--- config.mk ---
export PLATFORM = ihp-sg13g2
export DESIGN_NAME = prf_read_req_arbiter
export DESIGN_NICKNAME = d
export VERILOG_FILES = /design/src/rtl/core_types_pkg.sv /design/src/rtl/prf_read_req_arbiter_pkg.sv /design/src/rtl/prf_read_req_arbiter_rr.sv /design/src/rtl/prf_read_req_arbiter.sv
export SDC_FILE = /design/constraint.sdc
export NUM_CORES = 1
export LEC_CHECK = 0
export ABC_AREA = 1
export BUFFER_PORTS_ARGS = -buffer_cell sg13g2_buf_4
export CAP_MARGIN = 5
export CORE_MARGIN = 25
export CORE_UTILIZATION = 35
export CTS_BUF_LIST = sg13g2_buf_16
export CTS_CLUSTER_DIAMETER = 80
export CTS_CLUSTER_SIZE = 5
export DETAILED_ROUTE_END_ITERATION = 16
export HOLD_SLACK_MARGIN = 0.08
export SLEW_MARGIN = 10
export SYNTH_ARGS = -nofsm -noshare
export SYNTH_HDL_FRONTEND = slang
export SYNTH_SLANG_ARGS = --single-unit
--- constraint.sdc ---
create_clock -name CLK -period 4.35 [get_ports CLK]
set_input_delay 0.87 -clock CLK [delete_from_list [all_inputs] [get_ports CLK]]
set_output_delay 0.87 -clock CLK [all_outputs]
set_load 0.02 [all_outputs]
--- src/rtl/core_types_pkg.sv ---
// Core-wide PRF geometry and the pending-read slot payload.
package core_types_pkg;

   localparam int unsigned PRF_BANK_COUNT     = 4;
   localparam int unsigned LOG_PRF_BANK_COUNT = 2;
   localparam int unsigned LOG_PR_COUNT       = 7;

   typedef struct packed {
      logic                    valid;
      logic [LOG_PR_COUNT-1:0] pr;
   } prf_read_slot_t;

endpackage

--- src/rtl/prf_read_req_arbiter_pkg.sv ---
// Helpers for splitting a physical register index into bank and in-bank row.
package prf_read_req_arbiter_pkg;

   import core_types_pkg::*;

   function automatic logic [LOG_PRF_BANK_COUNT-1:0] pr_bank(input logic [LOG_PR_COUNT-1:0] pr);
      return pr[LOG_PRF_BANK_COUNT-1:0];
   endfunction

   function automatic logic [LOG_PR_COUNT-LOG_PRF_BANK_COUNT-1:0] pr_upper(input logic [LOG_PR_COUNT-1:0] pr);
      return pr[LOG_PR_COUNT-1:LOG_PRF_BANK_COUNT];
   endfunction

endpackage

--- src/rtl/prf_read_req_arbiter_rr.sv ---
// Combinational round-robin pick: first requesting index at or after ptr, with wrap.
module rr_arbiter #(
   parameter int unsigned WIDTH     = 8,
   parameter int unsigned LOG_WIDTH = $clog2(WIDTH)
) (
   input  logic [WIDTH-1:0]     req,
   input  logic [LOG_WIDTH-1:0] ptr,
   output logic [WIDTH-1:0]     grant,
   output logic [LOG_WIDTH-1:0] grant_index,
   output logic                 grant_valid
);

   localparam int unsigned IW = LOG_WIDTH + 1;

   logic [IW-1:0] idx;

   // Scan upward from ptr, keeping only the first hit
   always_comb begin
      grant       = '0;
      grant_index = '0;
      grant_valid = 1'b0;
      idx         = '0;
      for (int unsigned i = 0; i < WIDTH; i++) begin
         idx = IW'(ptr) + IW'(i);
         if (idx >= IW'(WIDTH)) begin
            idx = idx - IW'(WIDTH);
         end
         if (!grant_valid && req[LOG_WIDTH'(idx)]) begin
            grant_valid                = 1'b1;
            grant_index                = LOG_WIDTH'(idx);
            grant[LOG_WIDTH'(idx)]     = 1'b1;
         end
      end
   end

endmodule

--- src/rtl/prf_read_req_arbiter.sv ---
// Shares the banked PRF read ports among issue queues: one pending slot per
// operand, one round-robin grant per bank per cycle, same-cycle refill ready.
module prf_read_req_arbiter
   import core_types_pkg::*;
   import prf_read_req_arbiter_pkg::*;
#(
   parameter int unsigned REQ_COUNT     = 4,
   parameter int unsigned LOG_REQ_COUNT = $clog2(REQ_COUNT)
) (
   input  logic                                                     CLK,
   input  logic                                                     nRST,
   input  logic [REQ_COUNT-1:0]                                     req_A_valid,
   input  logic [REQ_COUNT-1:0][LOG_PR_COUNT-1:0]                   req_A_PR,
   input  logic [REQ_COUNT-1:0]                                     req_B_valid,
   input  logic [REQ_COUNT-1:0][LOG_PR_COUNT-1:0]                   req_B_PR,
   output logic [REQ_COUNT-1:0]                                     req_ready,
   output logic [PRF_BANK_COUNT-1:0]                                bank_read_valid,
   output logic [PRF_BANK_COUNT-1:0][LOG_PR_COUNT-LOG_PRF_BANK_COUNT-1:0] bank_read_upper_PR,
   output logic [PRF_BANK_COUNT-1:0][LOG_REQ_COUNT-1:0]             bank_read_req_id,
   output logic [PRF_BANK_COUNT-1:0]                                bank_read_is_B
);

   localparam int unsigned SLOT_COUNT     = 2 * REQ_COUNT;
   localparam int unsigned LOG_SLOT_COUNT = $clog2(SLOT_COUNT);

   prf_read_slot_t [SLOT_COUNT-1:0]                          slot_q;
   logic [PRF_BANK_COUNT-1:0][LOG_SLOT_COUNT-1:0]            ptr_q;
   logic [PRF_BANK_COUNT-1:0][SLOT_COUNT-1:0]                bank_req;
   logic [PRF_BANK_COUNT-1:0][SLOT_COUNT-1:0]                bank_grant;
   logic [PRF_BANK_COUNT-1:0][LOG_SLOT_COUNT-1:0]            grant_index;
   logic [PRF_BANK_COUNT-1:0]                                grant_valid;
   logic [SLOT_COUNT-1:0]                                    granted;

   // Candidate mask per bank: valid slots whose PR lives in that bank
   always_comb begin
      bank_req = '0;
      for (int b = 0; b < PRF_BANK_COUNT; b++) begin
         for (int s = 0; s < SLOT_COUNT; s++) begin
            bank_req[b][s] = slot_q[s].valid &&
                             (pr_bank(slot_q[s].pr) == LOG_PRF_BANK_COUNT'(b));
         end
      end
   end

   for (genvar gb = 0; gb < PRF_BANK_COUNT; gb++) begin : g_bank
      rr_arbiter #(
         .WIDTH      (SLOT_COUNT),
         .LOG_WIDTH  (LOG_SLOT_COUNT)
      ) u_rr (
         .req         (bank_req[gb]),
         .ptr         (ptr_q[gb]),
         .grant       (bank_grant[gb]),
         .grant_index (grant_index[gb]),
         .grant_valid (grant_valid[gb])
      );
   end

   // Union of all bank grants; a slot maps to exactly one bank
   always_comb begin
      granted = '0;
      for (int b = 0; b < PRF_BANK_COUNT; b++) begin
         granted = granted | bank_grant[b];
      end
   end

   // Steer the granted slot of each bank onto its read port
   always_comb begin
      bank_read_valid    = '0;
      bank_read_upper_PR = '0;
      bank_read_req_id   = '0;
      bank_read_is_B     = '0;
      for (int b = 0; b < PRF_BANK_COUNT; b++) begin
         if (grant_valid[b]) begin
            bank_read_valid[b]    = 1'b1;
            bank_read_upper_PR[b] = pr_upper(slot_q[grant_index[b]].pr);
            bank_read_req_id[b]   = LOG_REQ_COUNT'(grant_index[b] >> 1);
            bank_read_is_B[b]     = grant_index[b][0];
         end
      end
   end

   // A requester is ready once both of its slots are empty or leaving this cycle
   always_comb begin
      req_ready = '0;
      for (int r = 0; r < REQ_COUNT; r++) begin
         req_ready[r] = (!slot_q[2*r].valid   || granted[2*r]) &&
                        (!slot_q[2*r+1].valid || granted[2*r+1]);
      end
   end

   // Slot refill/retire and per-bank round-robin pointer advance
   always_ff @(posedge CLK or negedge nRST) begin
      if (!nRST) begin
         slot_q <= '0;
         ptr_q  <= '0;
      end else begin
         for (int r = 0; r < REQ_COUNT; r++) begin
            if (req_ready[r]) begin
               slot_q[2*r]   <= prf_read_slot_t'{valid: req_A_valid[r], pr: req_A_PR[r]};
               slot_q[2*r+1] <= prf_read_slot_t'{valid: req_B_valid[r], pr: req_B_PR[r]};
            end else begin
               if (granted[2*r]) begin
                  slot_q[2*r].valid <= 1'b0;
               end
               if (granted[2*r+1]) begin
                  slot_q[2*r+1].valid <= 1'b0;
               end
            end
         end
         for (int b = 0; b < PRF_BANK_COUNT; b++) begin
            if (grant_valid[b]) begin
               if (grant_index[b] == LOG_SLOT_COUNT'(SLOT_COUNT - 1)) begin
                  ptr_q[b] <= '0;
               end else begin
                  ptr_q[b] <= grant_index[b] + 1'b1;
               end
            end
         end
      end
   end

endmodule

Yosys cells after proc, flatten, opt, wreduce, memory -nomap -nowiden
Index checks and enable logic that the tools add are counted.
{"block": "classes", "muxes": 300, "addsub": 64, "bitwise": 31, "n_eq_ne": 28, "n_lt_le_gt_ge": 100, "n_reduce_logical": 156}
{"operator": "$mux W8", "n": 32}
{"operator": "$or A8 B8 Y8", "n": 31}
{"operator": "$mux W3", "n": 68}
{"operator": "$lt A3 B4 Y1 const B", "n": 36}
{"operator": "$mux W1", "n": 120}
{"operator": "$ge A4 B4 Y1 const B", "n": 28}
{"operator": "$bmux W1 S3", "n": 32}
{"operator": "$bmux W8 S3", "n": 4}
{"operator": "$demux W1 S3", "n": 32}
{"operator": "$ge A3 B1 Y1 const B", "n": 32}
{"operator": "$logic_and A1 B1 Y1", "n": 96}
{"operator": "$sub A3 B1 Y3 const B", "n": 32}
{"operator": "$add A3 B3 Y4 const B", "n": 16}
{"operator": "$logic_not A1 Y1", "n": 36}
{"operator": "$add A3 B2 Y4 const B", "n": 8}
{"operator": "$eq A2 B2 Y1 const B", "n": 16}
{"operator": "$mux W7", "n": 4}
{"operator": "$mux W5", "n": 4}
{"operator": "$add A3 B1 Y4 const B", "n": 4}
{"operator": "$eq A2 B1 Y1 const B", "n": 8}
{"operator": "$ge A3 B4 Y1 const B", "n": 4}
{"operator": "$logic_not A2 Y1", "n": 8}
{"operator": "$reduce_bool A2 Y1", "n": 8}
{"operator": "$add A3 B1 Y3 const B", "n": 4}
{"operator": "3 further kinds", "n": 16}
{"block": "word_totals", "inputBits": 66, "register_bits": 76}

Depth between registers and ports, before layout
Gate-level depths: netlist of the first run.
{"block": "depth", "ltp_word": 32, "depth_mapped": 28, "mapped_depth_nobuf": 24}

By module
A second synthesis of the first run with hierarchy kept.
{"block": "unflattened", "cells_unflattened": 1836, "area_unflattened_um2": 18459.7}
{"mod": "prf_read_req_arbiter", "instances": 1, "cells_per_inst": 771, "area_each_um2": 9781.4}
{"mod": "rr_arbiter (g_bank[1].u_rr ...)", "instances": 2, "cells_per_inst": 264, "area_each_um2": 2146.4}
{"mod": "rr_arbiter (g_bank[0].u_rr)", "instances": 1, "cells_per_inst": 272, "area_each_um2": 2199.1}
{"mod": "rr_arbiter (g_bank[3].u_rr)", "instances": 1, "cells_per_inst": 265, "area_each_um2": 2186.4}

Worst setup path after synthesis of the first run
Ideal clock, no wire load.
{"block": "synth_timing", "path_type": "flip-flop to output port", "startpoint": "register ptr_q[9] in the netlist's numbering", "endpoint": "output port bank_read_upper_PR[15] in the netlist's numbering", "path_stages_with_launch": 21, "arrival_time_ns": 2.088, "n_path_buf": 2, "setup_slack_ns": 1.392, "path_cell_list": "dfrbpq_1 buf_8 xor2_1 nand3_1 a21oi_2 nor2_2 inv_1 nor2_2 nand2_1 inv_1 nor2_1 nor2_1 a21oi_1 nand2_1 nor2_1 buf_2 inv_1 a21oi_1 a21oi_1 nand2_1 nor2b_1"}
{"item": "start, declared", "line_no": "prf_read_req_arbiter.sv:27", "source": "logic [PRF_BANK_COUNT-1:0][LOG_SLOT_COUNT-1:0] ptr_q;"}
{"item": "start signal, assigned by index", "line_no": "prf_read_req_arbiter.sv:115", "source": "ptr_q[b] <= grant_index[b] + 1'b1;"}
{"item": "end, declared", "line_no": "prf_read_req_arbiter.sv:18", "source": "output logic [PRF_BANK_COUNT-1:0][LOG_PR_COUNT-LOG_PRF_BANK_COUNT-1:0] bank_read_upper_PR,"}

==> results of run 1 <==
==> logic make-up after synthesis <==
| kind of cell | Yosys count |
|---|---|
| and+or+nand+nor | 988 |
| buffers and inverters | 268 |
| AOI/OAI and AO/OA | 259 |
| DFF | 76 |
| xor gates and xnor gates | 10 |
| muxes | 4 |
==> per-stage QoR <==
step                std cells  utilization  hold slack (ns)  setup WS [ns]  area [sq um]
floorplan                1605            -           0.2653          1.392         16310
global placement         1706       0.3858           0.2809         0.4282         17560
detailed placement       1706       0.3858           0.2841         0.4564         17560
CTS                      1727       0.4032           0.2919         0.1997         18350
global route             1728       0.4035           0.3114        0.01580         18370
finish                   1728       0.4035           0.2923         0.3623         18370
==> critical path: cells and delay by family, from the launching register on <==
kind | cells | cell delay (ns)
buffers and inverters | 5 | 0.76
and+or+nand+nor | 11 | 1.53
DFF | 1 | 0.25
AOI/OAI and AO/OA | 3 | 0.38
==> state kept, by name, summed over array words and instances, names as in the netlist <==
name / cells
ptr_q: 12
slot_q: 64
==> worst min-delay path by stage <==
stage               startpoint          to  slack, ns  depth (start not counted)
finish              slot_q[35]  slot_q[35]       0.29                          2
global route        slot_q[34]  slot_q[34]       0.31                          2
CTS                 slot_q[34]  slot_q[34]       0.29                          2
detailed placement  slot_q[34]  slot_q[34]       0.28                          2
global placement    slot_q[34]  slot_q[34]       0.28                          2
floorplan           slot_q[34]  slot_q[34]       0.27                          2
==> Yosys cell counts (5+ instances only) <==
cell      number
nand2_1      447
nor2_1       194
nand3_1      186
inv_1        172
o21ai_1      112
a21oi_1       79
dfrbpq_1      76
a22oi_1       59
nor3_1        37
buf_2         33
buf_1         32
nor2b_1       24
nand4_1       19
nand2_2       17
buf_4         14
and2_1        13
nand2b_1      13
nor2_2        13
inv_2         11
nor4_1        10
xnor2_1        9
nor3_2         7
a221oi_1       5
buf_8          5
==> layer usage <==
metal | global-route usage | share of wire
Metal4 | 0.01454 | 0.11
Metal3 | 0.1383 | 0.41
Metal2 | 0.2298 | 0.46
Metal5 | 0.001675 | 0.010
==> final cells by class <==
cell class              instances  share of cell area
repair buffers                186              0.1150
clock inverters                 4            0.001186
flip-flops and latches         76              0.2027
clock buffers                  17             0.04199
multi-input cells            1261              0.5832
inverters                     184             0.05592
==> timing repair <==
action                     CTS  global route
resized for setup            0             1
setup buffers                0             1
setup endpoints to repair    0             6
==> flow_summary.ini, run 1 <==
[status]
status = finished with violations
violations = max-fanout violations

[critical_path]
crit_start = ptr_q[1]
path_class = flop to output port
cp-endpoint = bank_read_upper_PR[0]
cp_slowest_stage_delay_ns = 0.25
crit_required_ns = 3.48
reg2reg_depth = 21
reg2reg_to = slot_q[18]
end_kind = output port
slowest_stage = dfrbpq_1
cp_common_cell = nand3_1
cp_cell_sequence = buf_1 -> inv_2 -> nand2_1 -> nand2_2 -> inv_2 -> nand3_1 -> nand3_1 -> nand2_2 -> nor2_2 -> nand3_1 -> nor2_2 -> nor2_1 -> a22oi_1 -> nand2b_1 -> buf_1 -> nor2b_2 -> a22oi_1 -> a21oi_1 -> buf_4
start_kind = flop
reg2reg_from = ptr_q[1]
critPathArrivalTime_ns = 3.12
worst-r2r-setup-slack_ns = 1.07
cp_max_fo = 8

[yosys]
synth-compound-area-share = 0.1532
synth_fp_nets = 1671
yosys.area_share.simple = 0.4899
yosys.cell_types.count = 33
yosysSeqAreaShare = 0.2283
synth_mux_area_frac = 0.004450
ys.flop_type = dfrbpq_1
ys_warn_count = 1
synth_cells = 1605
synthesis.area_sq_um = 16310
synthXorXnorAreaFrac = 0.008901
synth_comb_area_leader = simple AND/OR/NAND/NOR gates
yosysTopAreaCellShare = 0.2283
synth_area_leaders = dfrbpq_1 23%, nand2_1 20%, nand3_1 10%
syn_area_per_cell_sq_um = 10.16
synth_seq_cells = 76
yosysTopAreaCell = dfrbpq_1

[finish]
n_fill_cell = 3032
final_common_cell = nand2_1
multi_input_area_sq_um = 10710
nets = 1792
final_cell_mix = 447 x nand2_1, 194 x nor2_1, 186 x nand3_1
ff_latch_area_sq_um = 3723
area_growth_pct = 12.60
drive_gt1_frac = 0.1007
n_antenna_cell = 0

[routing]
wl_metal4_mm = 5.772
ant_nets = 0
routed_wl_mm = 50.65
via_per_inst = 6.753
metal3_length_mm = 20.89
dr.pass1.iters = 5
drc_errors = 0
wl_per_cell_um = 29.31
wl_metal2_mm = 23.47
drt-initial-drc-count = 1173
vias = 11670

[floorplanning]
die_w_um = 265.9
core-area_sq_um = 45520
fp.dieH_um = 265.9
num_rows = 56
die_area_sq_um = 70680
start_util = 0.3583
tap_cells = 0
ios = 106

[timing]
fin_crit_ns = 3.988
skew_ns = 0.008709
relSlewSlack = 0.7567
hold_viol = 0
final-setup-viol-count = 0
finalMaxSlewViolations = 0
max_freq_mhz = 250.8
worst_slew_pin_slew_ns = 0.6100
period_share = 0.9167
fin_tns_setup_ns = 0
rsz0062_at_grt = no
drv_fanout = 1

[global_routing]
grt_pass1_wl_mm = 75.61
grt-ovfl-total = 0
grt_usage = 0.09335
antenna_found_initial = 0
grt_max_degree = 17
first_global_vias = 10810

[place]
gp_congestion = 0.6113
numPortBuffers = 105
hpwl_mm = 42.69

[clock_network]
clock_path_buffers = 2
clock_latency_ns = 0.22
cts_hold_buf = 0
htree_levels = 4
cts_sinks = 76
cts_tree = done
clk_pin_slew_worst_paths_ns = 0.02
numCtsBuffers = 17
cts_root_buf = buf_16

[flow_run]
cap_viol_max_count = 0

[min_path]
min_path_type = flop to flop
Power of run 1 is left out: the tool's default activity adds up to more than one toggle a clock period on the data nets, which glitch-free logic cannot reach.
==> run 2, diff against run 1 <==
==> constraint.sdc (replaced) <==
create_clock -name CLK -period 5.05 [get_ports CLK]
set_input_delay 1.01 -clock CLK [delete_from_list [all_inputs] [get_ports CLK]]
set_output_delay 1.01 -clock CLK [all_outputs]
set_load 0.02 [all_outputs]
==> flow_summary.ini, run 2 (synthesis results as in run 1) <==
[status]
status = finished with violations
violations = max-fanout violations

[routing]
wl_metal2_mm = 22.95
wl_metal4_mm = 5.943
routed_wl_mm = 50.40
vias = 11510
metal3_length_mm = 21.16
drt-initial-drc-count = 987
ant_nets = 0
via_per_inst = 6.660
wl_per_cell_um = 29.17
drc_errors = 0
dr.pass1.iters = 5

[floorplanning]
core-area_sq_um = 45520
fp.dieH_um = 265.9
tap_cells = 0
die_area_sq_um = 70680
die_w_um = 265.9
num_rows = 56
ios = 106
start_util = 0.3583

[timing]
fin_tns_setup_ns = 0
fin_ws_ns = 0.6813
rsz0062_at_grt = no
skew_ns = 0.007526
max_freq_mhz = 228.9
period_share = 0.8651
hold_viol = 0
finalMaxSlewViolations = 0
final-setup-viol-count = 0
drv_fanout = 1
relSlewSlack = 0.7803
fin_crit_ns = 4.369
worst_slew_pin_slew_ns = 0.5508

[global_routing]
grt-ovfl-total = 0
first_global_vias = 11030
grt_max_degree = 17
grt_pass1_wl_mm = 75.48
antenna_found_initial = 0
grt_usage = 0.09309

[place]
place_inst = 1707
dpl-instance-area_sq_um = 17570
gp_congestion = 0.6421
numPortBuffers = 105
dp_slack_ns = 1.013
hpwl_mm = 42.53

[min_path]
min_path_type = flop to flop
hp-start = slot_q[35]

[critical_path]
critPathArrivalTime_ns = 3.36
reg2reg_from = ptr_q[9]
crit_start = ptr_q[9]
end_kind = output port
start_kind = flop
cp_max_fo = 8
path_class = flop to output port
crit_required_ns = 4.04

[clock_network]
post-cts-setup-buffers = 0
cts_root_buf = buf_16
numCtsBuffers = 17
clock_latency_ns = 0.22
cts_hold_buf = 0
clk_pin_slew_worst_paths_ns = 0.02
htree_levels = 4
cts_sinks = 76
cts_resized = 0
cts_tree = done
clock_path_buffers = 2

[finish]
ff_latch_area_sq_um = 3723
drive_gt1_frac = 0.1001
largest_reg_flops = 64
regMostFlops = slot_q
multi_input_area_sq_um = 10710
n_antenna_cell = 0
final_common_cell = nand2_1
postLayoutCellArea_sq_um = 18360
area_growth_pct = 12.58
largest_registers = slot_q: 64 flops, ptr_q: 12 flops
final_cell_mix = 447 x nand2_1, 194 x nor2_1, 186 x nand3_1
n_fill_cell = 3055
fin_cells = 1728
nets = 1792

[flow_run]
cap_viol_max_count = 0
## run 2: cell types whose count changed in the layout (fill, tap and decap cells not counted)
cell / change
nor2b_1: +1
nor2b_2: -1
## run 2: routing by layer
layer,vias up,global-route usage,share of wire
Metal5,-,0.0001970,0.0069
Metal4,53,0.01663,0.12
Metal3,742,0.1439,0.42
Metal2,5183,0.2213,0.46
Metal1,5531,-,-
## run 2: final cells by class
| cell class | count | share of cell area |
|---|---|---|
| clock buffers | 17 | 0.04200 |
| inverters | 184 | 0.05593 |
| multi-input cells | 1261 | 0.5831 |
| clock inverters | 4 | 0.001186 |
| repair buffers | 186 | 0.1150 |
| flip-flops and latches | 76 | 0.2028 |
## run 2: critical path, stage by stage (launching register included)
cell and delay [ns]:
dfrbpq_1 0.23, buf_1 0.18, inv_1 0.11, buf_1 0.18, mux2_1 0.18, nand2_1 0.07
nand3_1 0.11, nand2_1 0.14, nor2_2 0.11, nand3_1 0.18, nor3_2 0.17, nand3_1 0.28
nand3_1 0.20, nand2_2 0.09, buf_1 0.17, nor2_2 0.17, inv_2 0.11, nor2_1 0.07
nor2_1 0.05, nand2_1 0.04, nand2_1 0.05, nor2b_1 0.11, buf_4 0.14
## run 2: final timing paths
kind                                     endpoint  slack (ns)  cells past startpoint
setup / recovery           bank_read_upper_PR[16]        0.68                     22
hold / removal                         slot_q[35]        0.29                      2
setup reg to reg                       slot_q[60]        1.72                     20
hold reg to reg                        slot_q[35]        0.29                      2
max in group asynchronous              slot_q[41]        2.94                      6
min in group asynchronous              slot_q[26]        0.99                      1
## run 2: stage by stage
stage / utilization / hold WS, ns
final: 0.4034 / 0.2938
after global routing: 0.4034 / 0.3115
after CTS: 0.4034 / 0.2935
after detailed placement: 0.3860 / 0.2857
after global placement: 0.3860 / 0.2792
after floorplan: - / 0.2653
Power of run 2 is left out for the same reason.
